===== config.mk =====
export PLATFORM = ihp-sg13g2
export DESIGN_NAME = kalman_meas_feeder
export DESIGN_NICKNAME = d
export VERILOG_FILES = /design/src/rtl/kalman_pkg.sv /design/src/rtl/meas_fifo.sv /design/src/rtl/kalman_meas_feeder.sv
export SDC_FILE = /design/constraint.sdc
export NUM_CORES = 1
export LEC_CHECK = 0
export BUFFER_PORTS_ARGS = -buffer_cell sg13g2_buf_4
export CAP_MARGIN = 20
export CORE_MARGIN = 20
export CORE_UTILIZATION = 45
export DETAILED_ROUTE_END_ITERATION = 7
export MAX_ROUTING_LAYER = Metal4
export PLACE_DENSITY_LB_ADDON = 0.15
export SLEW_MARGIN = 0
export SYNTH_ARGS = -nofsm -noshare
export SYNTH_HDL_FRONTEND = slang
export SYNTH_HIERARCHICAL = 1
export SYNTH_SLANG_ARGS = --single-unit

===== constraint.sdc =====
create_clock -name clk -period 3.5 [get_ports clk]
set_input_delay 0.175 -clock clk [delete_from_list [all_inputs] [get_ports clk]]
set_output_delay 0.175 -clock clk [all_outputs]
set_load 0.01 [all_outputs]

===== src/rtl/kalman_pkg.sv =====
// Shared types for the Kalman measurement feeder: default coordinate
// width, feeder FSM state encoding and the three-axis sample record.
package kalman_pkg;

  // Coordinate width used by vec3_t; must match kalman_fsm_3d.
  localparam int KF_DATA_WIDTH = 32;

  typedef enum logic [1:0] {
    ST_IDLE    = 2'd0,
    ST_START   = 2'd1,
    ST_RELEASE = 2'd2,
    ST_OUTPUT  = 2'd3
  } feeder_state_e;

  typedef struct packed {
    logic signed [KF_DATA_WIDTH-1:0] x;
    logic signed [KF_DATA_WIDTH-1:0] y;
    logic signed [KF_DATA_WIDTH-1:0] z;
  } vec3_t;

endpackage


===== src/rtl/meas_fifo.sv =====
// Synchronous FIFO of measurement records with occupancy output.
// DEPTH must be a power of two (>= 2) so the pointers wrap for free.
module meas_fifo
  import kalman_pkg::*;
#(
  parameter int  DEPTH = 8,
  parameter type T     = vec3_t
) (
  input  logic                   clk,
  input  logic                   rst,
  input  logic                   push_i,
  input  T                       data_i,
  input  logic                   pop_i,
  output T                       data_o,
  output logic                   full_o,
  output logic [$clog2(DEPTH):0] count_o
);

  localparam int AW = $clog2(DEPTH);

  T              mem_q [DEPTH];
  logic [AW-1:0] wr_ptr_q;
  logic [AW-1:0] rd_ptr_q;
  logic [AW:0]   count_q;
  logic          do_push;
  logic          do_pop;

  assign full_o  = (count_q == (AW+1)'(DEPTH));
  assign do_push = push_i && !full_o;
  assign do_pop  = pop_i && (count_q != '0);
  assign data_o  = mem_q[rd_ptr_q];
  assign count_o = count_q;

  // Pointer and occupancy bookkeeping.
  always_ff @(posedge clk or posedge rst) begin
    // NOTE: sequential state uses <= so every register samples pre-edge values.
    if (rst) begin
      wr_ptr_q <= '0;
      rd_ptr_q <= '0;
      count_q  <= '0;
    end else begin
      if (do_push) wr_ptr_q <= wr_ptr_q + AW'(1);
      if (do_pop)  rd_ptr_q <= rd_ptr_q + AW'(1);
      case ({do_push, do_pop})
        2'b10:   count_q <= count_q + (AW+1)'(1);
        2'b01:   count_q <= count_q - (AW+1)'(1);
        default: count_q <= count_q;
      endcase
    end
  end

  // Sample storage.
  always_ff @(posedge clk) begin
    // NOTE: storage is not reset; entries are only read after being written.
    if (do_push) mem_q[wr_ptr_q] <= data_i;
  end

endmodule


===== src/rtl/kalman_meas_feeder.sv =====
// Valid/ready adapter around kalman_fsm_3d: buffers camera samples,
// replays them one at a time through the start/done handshake and
// presents each filtered state downstream.
// Optional: define OUTLIER_GATE_EN to drop samples that jump more than
// MAX_JUMP from the last filtered state (count in drop_count).
// DATA_WIDTH must equal kalman_pkg::KF_DATA_WIDTH (vec3_t is packed).
module kalman_meas_feeder
  import kalman_pkg::*;
#(
  parameter int DATA_WIDTH     = KF_DATA_WIDTH,
  parameter int FIFO_DEPTH     = 8,
  parameter int TIMEOUT_CYCLES = 64
`ifdef OUTLIER_GATE_EN
  ,
  parameter int MAX_JUMP       = 1000
`endif
) (
  input  logic                          clk,
  input  logic                          rst,
  input  logic                          meas_valid,
  output logic                          meas_ready,
  input  logic signed [DATA_WIDTH-1:0]  meas_x,
  input  logic signed [DATA_WIDTH-1:0]  meas_y,
  input  logic signed [DATA_WIDTH-1:0]  meas_z,
  output logic                          kf_start,
  output logic signed [DATA_WIDTH-1:0]  kf_z_x,
  output logic signed [DATA_WIDTH-1:0]  kf_z_y,
  output logic signed [DATA_WIDTH-1:0]  kf_z_z,
  input  logic                          kf_done,
  input  logic signed [DATA_WIDTH-1:0]  kf_x_x,
  input  logic signed [DATA_WIDTH-1:0]  kf_x_y,
  input  logic signed [DATA_WIDTH-1:0]  kf_x_z,
  output logic                          filt_valid,
  input  logic                          filt_ready,
  output logic signed [DATA_WIDTH-1:0]  filt_x,
  output logic signed [DATA_WIDTH-1:0]  filt_y,
  output logic signed [DATA_WIDTH-1:0]  filt_z,
  output logic [$clog2(FIFO_DEPTH):0]   fifo_count,
  output logic                          timeout_err
`ifdef OUTLIER_GATE_EN
  ,
  output logic [15:0]                   drop_count
`endif
);

  localparam int TMO_W = $clog2(TIMEOUT_CYCLES + 1);

  feeder_state_e    state_q, state_d;
  vec3_t            kf_z_q, kf_z_d;
  vec3_t            filt_q, filt_d;
  logic [TMO_W-1:0] tmo_q, tmo_d;
  logic             err_q, err_d;
  logic             discard_q, discard_d;
  logic             fifo_full;
  logic             fifo_pop;
  vec3_t            fifo_head;
  vec3_t            meas_vec;

`ifdef OUTLIER_GATE_EN
  logic        have_last_q, have_last_d;
  logic [15:0] drop_q, drop_d;
  logic        outlier;

  // True when |a - b| > MAX_JUMP; one extra bit keeps the difference exact.
  function automatic logic jump_exceeds(input logic signed [DATA_WIDTH-1:0] a,
                                        input logic signed [DATA_WIDTH-1:0] b);
    logic [DATA_WIDTH:0] diff;
    logic [DATA_WIDTH:0] mag;
    diff = {a[DATA_WIDTH-1], a} - {b[DATA_WIDTH-1], b};
    mag  = diff[DATA_WIDTH] ? -diff : diff;
    return mag > (DATA_WIDTH+1)'(MAX_JUMP);
  endfunction

  assign outlier = have_last_q &&
                   (jump_exceeds(fifo_head.x, filt_q.x) ||
                    jump_exceeds(fifo_head.y, filt_q.y) ||
                    jump_exceeds(fifo_head.z, filt_q.z));
  assign drop_count = drop_q;
`endif

  assign meas_vec   = '{x: meas_x, y: meas_y, z: meas_z};
  assign meas_ready = !fifo_full;

  meas_fifo #(
    .DEPTH (FIFO_DEPTH),
    .T     (vec3_t)
  ) u_fifo (
    .clk     (clk),
    .rst     (rst),
    .push_i  (meas_valid && meas_ready),
    .data_i  (meas_vec),
    .pop_i   (fifo_pop),
    .data_o  (fifo_head),
    .full_o  (fifo_full),
    .count_o (fifo_count)
  );

  // Next-state logic for the replay sequencer.
  always_comb begin
    // NOTE: every variable gets a default first so no latch is inferred.
    state_d   = state_q;
    kf_z_d    = kf_z_q;
    filt_d    = filt_q;
    tmo_d     = tmo_q;
    err_d     = err_q;
    discard_d = discard_q;
    fifo_pop  = 1'b0;
`ifdef OUTLIER_GATE_EN
    have_last_d = have_last_q;
    drop_d      = drop_q;
`endif
    case (state_q)
      ST_IDLE: begin
        if (fifo_count != '0) begin
          fifo_pop = 1'b1;
`ifdef OUTLIER_GATE_EN
          if (outlier) begin
            drop_d = (drop_q == 16'hFFFF) ? drop_q : drop_q + 16'd1;
          end else begin
            kf_z_d    = fifo_head;
            tmo_d     = '0;
            discard_d = 1'b0;
            state_d   = ST_START;
          end
`else
          kf_z_d    = fifo_head;
          tmo_d     = '0;
          discard_d = 1'b0;
          state_d   = ST_START;
`endif
        end
      end
      ST_START: begin
        tmo_d = tmo_q + TMO_W'(1);
        if (kf_done) begin
          filt_d  = '{x: kf_x_x, y: kf_x_y, z: kf_x_z};
          state_d = ST_RELEASE;
`ifdef OUTLIER_GATE_EN
          have_last_d = 1'b1;
`endif
        end else if (tmo_q == TMO_W'(TIMEOUT_CYCLES - 1)) begin
          err_d     = 1'b1;
          discard_d = 1'b1;
          state_d   = ST_RELEASE;
        end
      end
      ST_RELEASE: begin
        if (!kf_done) state_d = discard_q ? ST_IDLE : ST_OUTPUT;
      end
      ST_OUTPUT: begin
        if (filt_ready) state_d = ST_IDLE;
      end
      default: state_d = ST_IDLE;
    endcase
  end

  // Sequencer registers; reset returns everything to idle at once.
  always_ff @(posedge clk or posedge rst) begin
    if (rst) begin
      state_q   <= ST_IDLE;
      kf_z_q    <= '0;
      filt_q    <= '0;
      tmo_q     <= '0;
      err_q     <= 1'b0;
      discard_q <= 1'b0;
`ifdef OUTLIER_GATE_EN
      have_last_q <= 1'b0;
      drop_q      <= '0;
`endif
    end else begin
      state_q   <= state_d;
      kf_z_q    <= kf_z_d;
      filt_q    <= filt_d;
      tmo_q     <= tmo_d;
      err_q     <= err_d;
      discard_q <= discard_d;
`ifdef OUTLIER_GATE_EN
      have_last_q <= have_last_d;
      drop_q      <= drop_d;
`endif
    end
  end

  assign kf_start    = (state_q == ST_START);
  assign filt_valid  = (state_q == ST_OUTPUT);
  assign kf_z_x      = kf_z_q.x;
  assign kf_z_y      = kf_z_q.y;
  assign kf_z_z      = kf_z_q.z;
  assign filt_x      = filt_q.x;
  assign filt_y      = filt_q.y;
  assign filt_z      = filt_q.z;
  assign timeout_err = err_q;

endmodule


==> results of run 1 <==
## repair_timing
item,CTS,global route
hold buffers,195,0
setup endpoints to repair,0,0
endpoints found under the hold margin,874,0
gates resized for setup,0,0
## critical path: stages, from the launching register on
cell and delay, ns:
dfrbpq_1 0.27, nor3_2 0.12, nand2_2 0.09, inv_4 0.04, nor2b_1 0.16, nand4_1 0.89, buf_4 0.30, buf_1 0.14
buf_2 0.18, mux2_1 0.18
## area by class of cell
| cell class | count | share of cell area [%] |
|---|---|---|
| inverter | 14 | 0.0885 |
| tie | 768 | 5.55 |
| antenna | 4 | 0.0217 |
| multi-input combinational | 1352 | 27.4 |
| clock buffer | 178 | 8.01 |
| sequential | 981 | 47.8 |
| timing repair buffer | 884 | 11.1 |
## path summary, 6_finish.rpt
| path | from | end | slack [ns] | cells past startpoint |
|---|---|---|---|---|
| setup / recovery | u_fifo/count_o[0]$_DFFE_PP0P_ | u_fifo/mem_q[6][24]$_DFFE_PP_ | 0.99 | 9 |
| hold / removal | filt_ready | state_q[0]$_DFFE_PP0P_ | 0.25 | 5 |
| setup reg to reg | u_fifo/count_o[0]$_DFFE_PP0P_ | u_fifo/mem_q[6][24]$_DFFE_PP_ | 0.99 | 9 |
| hold reg to reg | timeout_err$_DFFE_PP0P_ | timeout_err$_DFFE_PP0P_ | 0.29 | 1 |
| max in group asynchronous | rst | filt_y[18]$_DFFE_PP0P_ | 2.03 | 8 |
| min in group asynchronous | rst | u_fifo/count_o[2]$_DFFE_PP0P_ | 0.41 | 3 |
## Yosys cell counts, types with 5 or more instances
master	instances	area, um2
mux4_1	192	7320
nand2_1	9	65.3
buf_8	54	1270
mux2_1	1059	19200
buf_2	34	308
nand4_1	5	54.4
nor2b_1	5	45.4
buf_4	42	610
a21oi_1	9	81.6
inv_1	12	65.3
o21ai_1	10	90.7
buf_1	135	980
and2_1	7	63.5
buf_16	12	544
nand3_1	7	63.5
xnor2_1	5	72.6
nor2_1	9	65.3
dfrbpq_1	981	48100
## sequential cells by signal, indices dropped and copies added, names as in the netlist, 2 cells and up
signal / cells
u_fifo/mem_q: 768
filt_x: 32
filt_y: 32
filt_z: 32
kf_z_x: 32
kf_z_y: 32
kf_z_z: 32
tmo_q: 7
u_fifo/count_o: 4
u_fifo/rd_ptr_q: 3
u_fifo/wr_ptr_q: 3
state_q: 2
## kinds of logic after synthesis
kind of cell	count (synthesis)	synth area share, %
AOI/OAI and AO/OA	27	0.349
muxes	1252	33.4
and+or+nand+nor	65	0.786
other	1	0.00914
DFF	981	60.5
xor gates and xnor gates	8	0.146
buffers and inverters	291	4.79
## power groups by stage
stage / registers, mW / logic [mW] / clock network [mW]
floorplan: 24.5 / 10.0 / 0
global placement: 24.9 / 13.3 / 0
detailed placement: 25.1 / 13.4 / 0
CTS: 25.0 / 13.7 / 11.0
global route: 25.4 / 14.5 / 11.4
finish: 24.9 / 13.4 / 10.9
## metal layers
metal   vias to the layer above  global-route usage (%)  part of all wire [%]
Metal1                    13000                       -                     -
Metal2                    11200                    22.0                    56
Metal3                      176                    14.3                    43
Metal4                        0                   0.126                   1.0
Metal5                        -                       -                     0
==> reports/qor.yml, run 1 <==
routing:
  drc: 0
  wl_metal3_um: 63700
  drt_iter0_drc: 902
  firstDrtPassIters: 4
  drtAntennaViolNets: 0
  routedWlPerCell_um: 35.3
  via_per_inst: 5.83
  routed_wl_um: 148000
  drt-metal2-wl_um: 82500
  vias: 24400
  metal4_length_um: 1480
floorplanning:
  dieArea_um2: 212000
  ios: 397
  dieHeight_um: 460
  core_area_um2: 174000
  rows: 110
  fp.dieW_um: 460
  start_util_pct: 45.5
  nWellTaps: 0
cells_and_area:
  final_common_cell: "mux2_1"
  layout_common_cells: "mux2_1 (1059), dfrbpq_1 (981), tiehi (768)"
  final_util_pct: 57.6
  fillers: 8155
  seq_area_um2: 48100
  finish.net_count: 4370
  synthToLayoutAreaGrowth_pct: 26.5
  multi_input_area_um2: 27600
  final_area_um2: 101000
  final_cell_count_no_fill: 4181
  drive_above_1_share_pct: 14.7
global_route:
  grt_pass1_vias: 27900
  grt_use_total_pct: 12.3
  grt_overflow: 0
  antenna_found_initial: 2
  grt_pass1_wl_um: 221000
  grt_max_degree: 17
power:
  p_leak_nw: 5540
  power.share.switching_pct: 21.0
  power_mw: 49.2
  internal_power_mw: 38.9
  seqPwrFrac_pct: 50.6
  clkPwrFrac_pct: 22.1
  power_frac_comb_pct: 27.3
  vdd_drop_max_uv: 5660
  powerDensity_nw_per_um2: 490
  switchingPower_mw: 10.3
timing:
  hold_violations: 0
  worst_pin_slew_ns: 1.04
  rsz0062_at_grt: "no"
  fin_crit_sh_pct: 71.7
  setup_violations: 0
  finClkSkew_ns: 0.00888
  whs_ns: 0.251
  slew_violations: 0
  drv_fanout: 2
  post-route-min-period_ns: 2.51
  setup_ws_ns: 0.990
  setup_tns_ns: 0
  max_freq_mhz: 398
  slew_headroom_pct: 58.4
placed_design:
  dpl_cell_area_um2: 89200
  dp_hpwl_um: 110000
  dpl_worst_slack_ns: 0.876
  gp_congestion: 0.602
  io_buffers: 396
  placed_cells: 3804
flow_run:
  cap_violations: 0
clock_tree:
  clkLatencyLatePin_ns: 0.41
  cts_sinks: 981
  htree_levels: 5
  cts_buffers: 172
  cts_setup_buffers: 0
  clk_pin_slew_ns: 0.02
  cts.path.max_buffers: 4
  cts_root_buffer: "buf_16"
  cts_tree: "built"
setup_path:
  worstSetupPathType: "reg2reg"
  endpoint_kind: "flip-flop"
  cp.arrival_ns: 2.79
  crit_path_max_fanout: 8
  cp.required_ns: 3.78
  worstSetupStartpointType: "flip-flop"
min_path:
  min_path_type: "in2reg"
synth:
  netlist_area_um2: 79400
  ys_seq_elements: 981
  synth.distinct_cells: 37
  ys.flop_type: "dfrbpq_1"
  ys_seq_area_share_pct: 60.5
  yosysWarnings: 4
  syn_area_per_cell_um2: 30.3
  syn_inst: 2625
status:
  violations: "max-fanout violations"
  outcome: "finished with violations"
Power figures use the tool's default switching activity.
==> run 2: changes to the inputs <==
==> constraint.sdc (replaced) <==
create_clock -name clk -period 2.4 [get_ports clk]
set_input_delay 0.12 -clock clk [delete_from_list [all_inputs] [get_ports clk]]
set_output_delay 0.12 -clock clk [all_outputs]
set_load 0.01 [all_outputs]
==> run 2 against run 1 <==
  * The flow still finishes with violations (max-fanout violations)
  * Cell area rose by 0.35%
  * Maximum frequency rose by 18%
  * Routed wire length rose by 1.1%
  * Worst hold slack got worse by 0.13 ns
  * Die area did not move
  * Final cell count rose by 0.33%
  * Setup slack got worse by 0.71 ns
  * Sequential share of layout area fell by 0.17 points
  * Register-to-register slack got worse by 0.71 ns
  * Count of clock-buffer cells in the layout did not move
  * Utilization rose by 0.20 points
  * Total power rose by 46%
  * Critical endpoint is now u_fifo/mem_q[6][36]$_DFFE_PP_
  * Largest cell class unchanged
==> reports/qor.yml, run 2 (same netlist as run 1, synthesis figures left out) <==
floorplanning:
  start_util_pct: 45.5
  dieHeight_um: 460
  core_area_um2: 174000
  fp.dieW_um: 460
  ios: 397
  nWellTaps: 0
  dieArea_um2: 212000
  rows: 110
clock_tree:
  cts_setup_buffers: 0
  cts.path.max_buffers: 4
  htree_levels: 5
  cts_root_buffer: "buf_16"
  cts_hold_buf: 195
  clkLatencyLatePin_ns: 0.41
  clk_pin_slew_ns: 0.02
  cts_buffers: 172
  cts_resized: 0
  cts_tree: "built"
  cts_sinks: 981
global_route:
  grt_use_total_pct: 12.4
  grt_overflow: 0
  grt_max_degree: 17
  grt_pass1_wl_um: 222000
  antenna_found_initial: 1
  grt_pass1_vias: 28000
placed_design:
  gp_congestion: 0.603
  dp_hpwl_um: 112000
  io_buffers: 396
routing:
  metal4_length_um: 1160
  routed_wl_um: 149000
  drt-metal2-wl_um: 82400
  wl_metal3_um: 65900
  drt_iter0_drc: 836
  vias: 24200
  drc: 0
  drtAntennaViolNets: 0
  via_per_inst: 5.78
  firstDrtPassIters: 5
  routedWlPerCell_um: 35.6
cells_and_area:
  regMostFlops: "u_fifo/mem_q"
  largest_reg_flops: 768
  drive_above_1_share_pct: 15.9
  finish.net_count: 4388
  fillers: 8136
  final_common_cell: "mux2_1"
  antenna_cells: 0
  layout_common_cells: "mux2_1 (1059), dfrbpq_1 (981), tiehi (768)"
  synthToLayoutAreaGrowth_pct: 27.0
timing:
  drv_fanout: 1
  slew_headroom_pct: 74.0
  hold_violations: 0
  worst_pin_slew_ns: 0.653
  rsz0062_at_grt: "no"
  post-route-min-period_ns: 2.12
  slew_violations: 0
  setup_tns_ns: 0
  finClkSkew_ns: 0.00683
  max_freq_mhz: 471
  fin_crit_sh_pct: 88.5
  setup_violations: 0
setup_path:
  rr_worst_depth: 8
  crit_path_start: "u_fifo/count_o[0]$_DFFE_PP0P_"
  slowest_delay_ns: 0.61
  path_cells: "nor3_2 -> nand2_2 -> inv_4 -> nor2b_1 -> nand4_1 -> buf_4 -> buf_1 -> mux2_1"
  cpMaxStageDelayCell: "nand4_1"
  cp.required_ns: 2.68
  reg2reg_from: "u_fifo/count_o[0]$_DFFE_PP0P_"
  worstSetupPathType: "reg2reg"
  worstSetupStartpointType: "flip-flop"
  endpoint_kind: "flip-flop"
  ff2ff_setup_slack_ns: 0.28
  cp.arrival_ns: 2.41
  r2r_end: "u_fifo/mem_q[6][36]$_DFFE_PP_"
  crit_path_max_fanout: 8
  crit_end: "u_fifo/mem_q[6][36]$_DFFE_PP_"
power:
  p_leak_nw: 5530
  switchingPower_mw: 15.2
  seqPwrFrac_pct: 50.5
  clkPwrFrac_pct: 22.0
  vdd_drop_max_uv: 9330
  power_mw: 72.0
  powerDensity_nw_per_um2: 714
  power.share.switching_pct: 21.0
  internal_power_mw: 56.9
  power_frac_comb_pct: 27.4
min_path:
  min_delay_path_depth: 5
  min_path_type: "in2reg"
flow_run:
  cap_violations: 0
status:
  outcome: "finished with violations"
  violations: "max-fanout violations"
[run 2: metal layers]
metal   part of all wire [%]  GRT usage, %  up-vias
Metal2                    55          22.0    11100
Metal4                  0.78        0.0746        0
Metal5                     0             -        -
Metal3                    44          14.6      134
Metal1                     -             -    13000
[run 2: how the worst min path moves through the flow]
| stage | start | endpoint |
|---|---|---|
| CTS | meas_valid | u_fifo/wr_ptr_q[2]$_DFFE_PP0P_ |
| global placement | timeout_err$_DFFE_PP0P_ | timeout_err$_DFFE_PP0P_ |
| detailed placement | timeout_err$_DFFE_PP0P_ | timeout_err$_DFFE_PP0P_ |
| finish | meas_valid | u_fifo/wr_ptr_q[2]$_DFFE_PP0P_ |
| floorplan | kf_x_y[10] | filt_y[10]$_DFFE_PP0P_ |
| global route | meas_valid | u_fifo/wr_ptr_q[2]$_DFFE_PP0P_ |
[run 2: worst max-delay path, delay by kind of cell (launching register included)]
kind                   cells  cell delay (ns)
buffers and inverters      3             0.53
and+or+nand+nor            4             1.02
DFF                        1             0.26
muxes                      1             0.19
[run 2: layout make-up]
type / count / area, um2 / share of cell area [%]
multi-input combinational: 1352 / 27600 / 27.3
inverter: 14 / 88.9 / 0.0882
tie: 768 / 5570 / 5.53
clock buffer: 178 / 8050 / 7.98
sequential: 981 / 48100 / 47.7
timing repair buffer: 902 / 11500 / 11.4
[run 2: stage by stage]
| step | area [um2] | setup WS, ns | hold WS (ns) | cells | utilization [%] |
|---|---|---|---|---|---|
| finish | 101000 | 0.277 | 0.124 | 4195 | 57.8 |
| global route | 101000 | 0.0490 | 0.0966 | 4195 | 57.8 |
| CTS | 101000 | 0.232 | 0.0342 | 4195 | 57.8 |
| detailed placement | 89600 | 0.251 | 0.280 | 3822 | 51.4 |
| global placement | 89600 | 0.356 | 0.280 | 3822 | 51.4 |
| floorplan | 85000 | 0.326 | 0.251 | 3392 | - |
[run 2: power groups by stage]
| stage | sequential, mW | combinational, mW | clock [mW] |
|---|---|---|---|
| finish | 36.4 | 19.8 | 15.9 |
| global route | 37.1 | 21.4 | 16.6 |
| CTS | 36.5 | 20.1 | 16.0 |
| detailed placement | 36.6 | 19.7 | 0 |
| global placement | 36.3 | 19.5 | 0 |
| floorplan | 35.7 | 14.6 | 0 |
==> run 3: changes to the inputs <==
--- a/config.mk
+++ b/config.mk
@@ -6,7 +6,6 @@
 export NUM_CORES = 1
 export LEC_CHECK = 0
 export BUFFER_PORTS_ARGS = -buffer_cell sg13g2_buf_4
-export CAP_MARGIN = 20
 export CORE_MARGIN = 20
 export CORE_UTILIZATION = 45
 export DETAILED_ROUTE_END_ITERATION = 7
==> constraint.sdc (replaced) <==
create_clock -name clk -period 2.2 [get_ports clk]
set_input_delay 0.11 -clock clk [delete_from_list [all_inputs] [get_ports clk]]
set_output_delay 0.11 -clock clk [all_outputs]
set_load 0.01 [all_outputs]
==> run 3 against run 2 <==
  * The run still ends with max-fanout violations unresolved
  * Clock power rose by 9%
  * Cell area grew 0.35%
  * Final cell count is the same
  * Non-clock buffer count unchanged
==> reports/qor.yml, run 3 (same netlist as run 1, synthesis figures left out) <==
status:
  outcome: "finished with violations"
  violations: "max-fanout violations"
min_path:
  hold_path.startpoint: "meas_valid"
  whs_endpoint: "u_fifo/wr_ptr_q[2]$_DFFE_PP0P_"
  min_path_type: "in2reg"
  min_delay_path_depth: 5
power:
  powerDensity_nw_per_um2: 779
  p_leak_nw: 5520
  vdd_drop_max_uv: 8480
  power_mw: 78.8
global_route:
  grt_overflow: 0
  grt_pass1_vias: 28200
  grt_use_total_pct: 12.5
  grt_max_degree: 17
  grt_pass1_wl_um: 224000
  antenna_found_initial: 1
cells_and_area:
  layout_common_cells: "mux2_1 (1059), dfrbpq_1 (981), tiehi (768)"
  regMostFlops: "u_fifo/mem_q"
  fillers: 8070
  final_cell_count_no_fill: 4195
  antenna_cells: 0
  synthToLayoutAreaGrowth_pct: 27.4
  drive_above_1_share_pct: 17.1
  finish.net_count: 4388
  final_common_cell: "mux2_1"
  largest_reg_flops: 768
timing:
  post-route-min-period_ns: 2.04
  hold_violations: 0
  finClkSkew_ns: 0.00798
  slew_violations: 0
  max_freq_mhz: 491
  worst_pin_slew_ns: 0.423
  setup_ws_ns: 0.161
  setup_violations: 0
  drv_fanout: 1
  setup_tns_ns: 0
  fin_crit_sh_pct: 92.7
  rsz0062_at_grt: "no"
  slew_headroom_pct: 83.1
setup_path:
  critical_path_buf_inv_count: 3
  r2r_end: "u_fifo/mem_q[5][73]$_DFFE_PP_"
  cp.required_ns: 2.48
  worstSetupStartpointType: "flip-flop"
  path_cells: "nor3_2 -> nand2_2 -> inv_4 -> nor2b_1 -> nand2b_1 -> nor3_1 -> buf_2 -> buf_1 -> mux2_1"
  cp.arrival_ns: 2.32
  cpMaxStageDelayCell: "nor3_1"
  path_delay_family: "simple AND/OR/NAND/NOR gates"
  reg2reg_from: "u_fifo/count_o[2]$_DFFE_PP0P_"
  endpoint_kind: "flip-flop"
  ff2ff_setup_slack_ns: 0.16
  worstSetupPathType: "reg2reg"
  slowest_delay_ns: 0.33
  crit_path_max_fanout: 8
  rr_worst_depth: 9
clock_tree:
  cts_buffers: 172
  clk_pin_slew_ns: 0.03
  cts_sinks: 981
  cts_tree: "built"
  clkLatencyLatePin_ns: 0.40
  htree_levels: 5
  cts_root_buffer: "buf_16"
  cts.path.max_buffers: 4
floorplanning:
  start_util_pct: 45.5
  nWellTaps: 0
  ios: 397
  dieHeight_um: 460
  rows: 110
  fp.dieW_um: 460
  dieArea_um2: 212000
  core_area_um2: 174000
routing:
  firstDrtPassIters: 5
  via_per_inst: 5.85
  routed_wl_um: 150000
  routedWlPerCell_um: 35.9
  drt_iter0_drc: 757
  vias: 24500
  drc: 0
  drtAntennaViolNets: 0
flow_run:
  cap_violations: 0
placed_design:
  io_buffers: 396
  gp_congestion: 0.601
  placed_cells: 3820
  dpl_worst_slack_ns: -0.0463
  dp_hpwl_um: 112000
## run 3: metal layers
metal   vias up  global-route usage, %  wire (um)
Metal3      163                   14.3      64900
Metal4        0                  0.243       1640
Metal2    11400                   22.4      83900
Metal5        -                      -          0
Metal1    13000                      -          -
## run 3: where the power goes
part           switching (mW)  internal [mW]
registers                3.22           36.5
clock network            5.57           11.7
logic                    7.81           14.0
total                    16.6           62.2
## run 3: worst max-delay path by stage
| stage | startpoint | slack (ns) | endpoint | depth (start not counted) |
|---|---|---|---|---|
| 6_report | u_fifo/count_o[2]$_DFFE_PP0P_ | 0.16 | u_fifo/mem_q[5][73]$_DFFE_PP_ | 9 |
| 3_5_place_dp | u_fifo/count_o[2]$_DFFE_PP0P_ | -0.05 | u_fifo/mem_q[4][86]$_DFFE_PP_ | 8 |
| 2_1_floorplan | rst | 0.14 | discard_q$_DFFE_PP0P_ | 1 |
| 3_3_place_gp | u_fifo/count_o[2]$_DFFE_PP0P_ | 0.04 | u_fifo/mem_q[4][0]$_DFFE_PP_ | 8 |
| 5_1_grt | u_fifo/count_o[2]$_DFFE_PP0P_ | 0.02 | u_fifo/mem_q[7][3]$_DFFE_PP_ | 10 |
| 4_1_cts | u_fifo/count_o[2]$_DFFE_PP0P_ | 0.15 | u_fifo/mem_q[7][3]$_DFFE_PP_ | 10 |
## run 3: layout make-up
class                      instances  area (um2)  share of cell area [%]
sequential                       981       48100                    47.5
timing repair buffer             902       11900                    11.7
clock buffer                     178        8050                    7.96
inverter                          14        88.9                  0.0878
tie                              768        5570                    5.51
multi-input combinational       1352       27600                    27.2
## run 3: stage by stage
step,hold WS [ns],utilization [%],cell area [um2]
after global placement,0.282,51.6,89900
after CTS,0.0338,58.0,101000
after detailed placement,0.281,51.6,89900
after global routing,0.0564,58.0,101000
final,0.114,58.0,101000
after floorplan,0.241,-,85000
## run 3: worst min-delay path: cells and delay by family
kind	cells	cell delay, ns
AOI/OAI and AO/OA	1	0.05
and+or+nand+nor	2	0.19
buffers and inverters	1	0.07
xor gates and xnor gates	1	0.06
## run 3: what timing repair did
action	CTS	global route
setup endpoints to repair	44	0
setup buffers	2	0
hold buffers	195	0
resized for setup	0	0
hold endpoints to repair	869	0
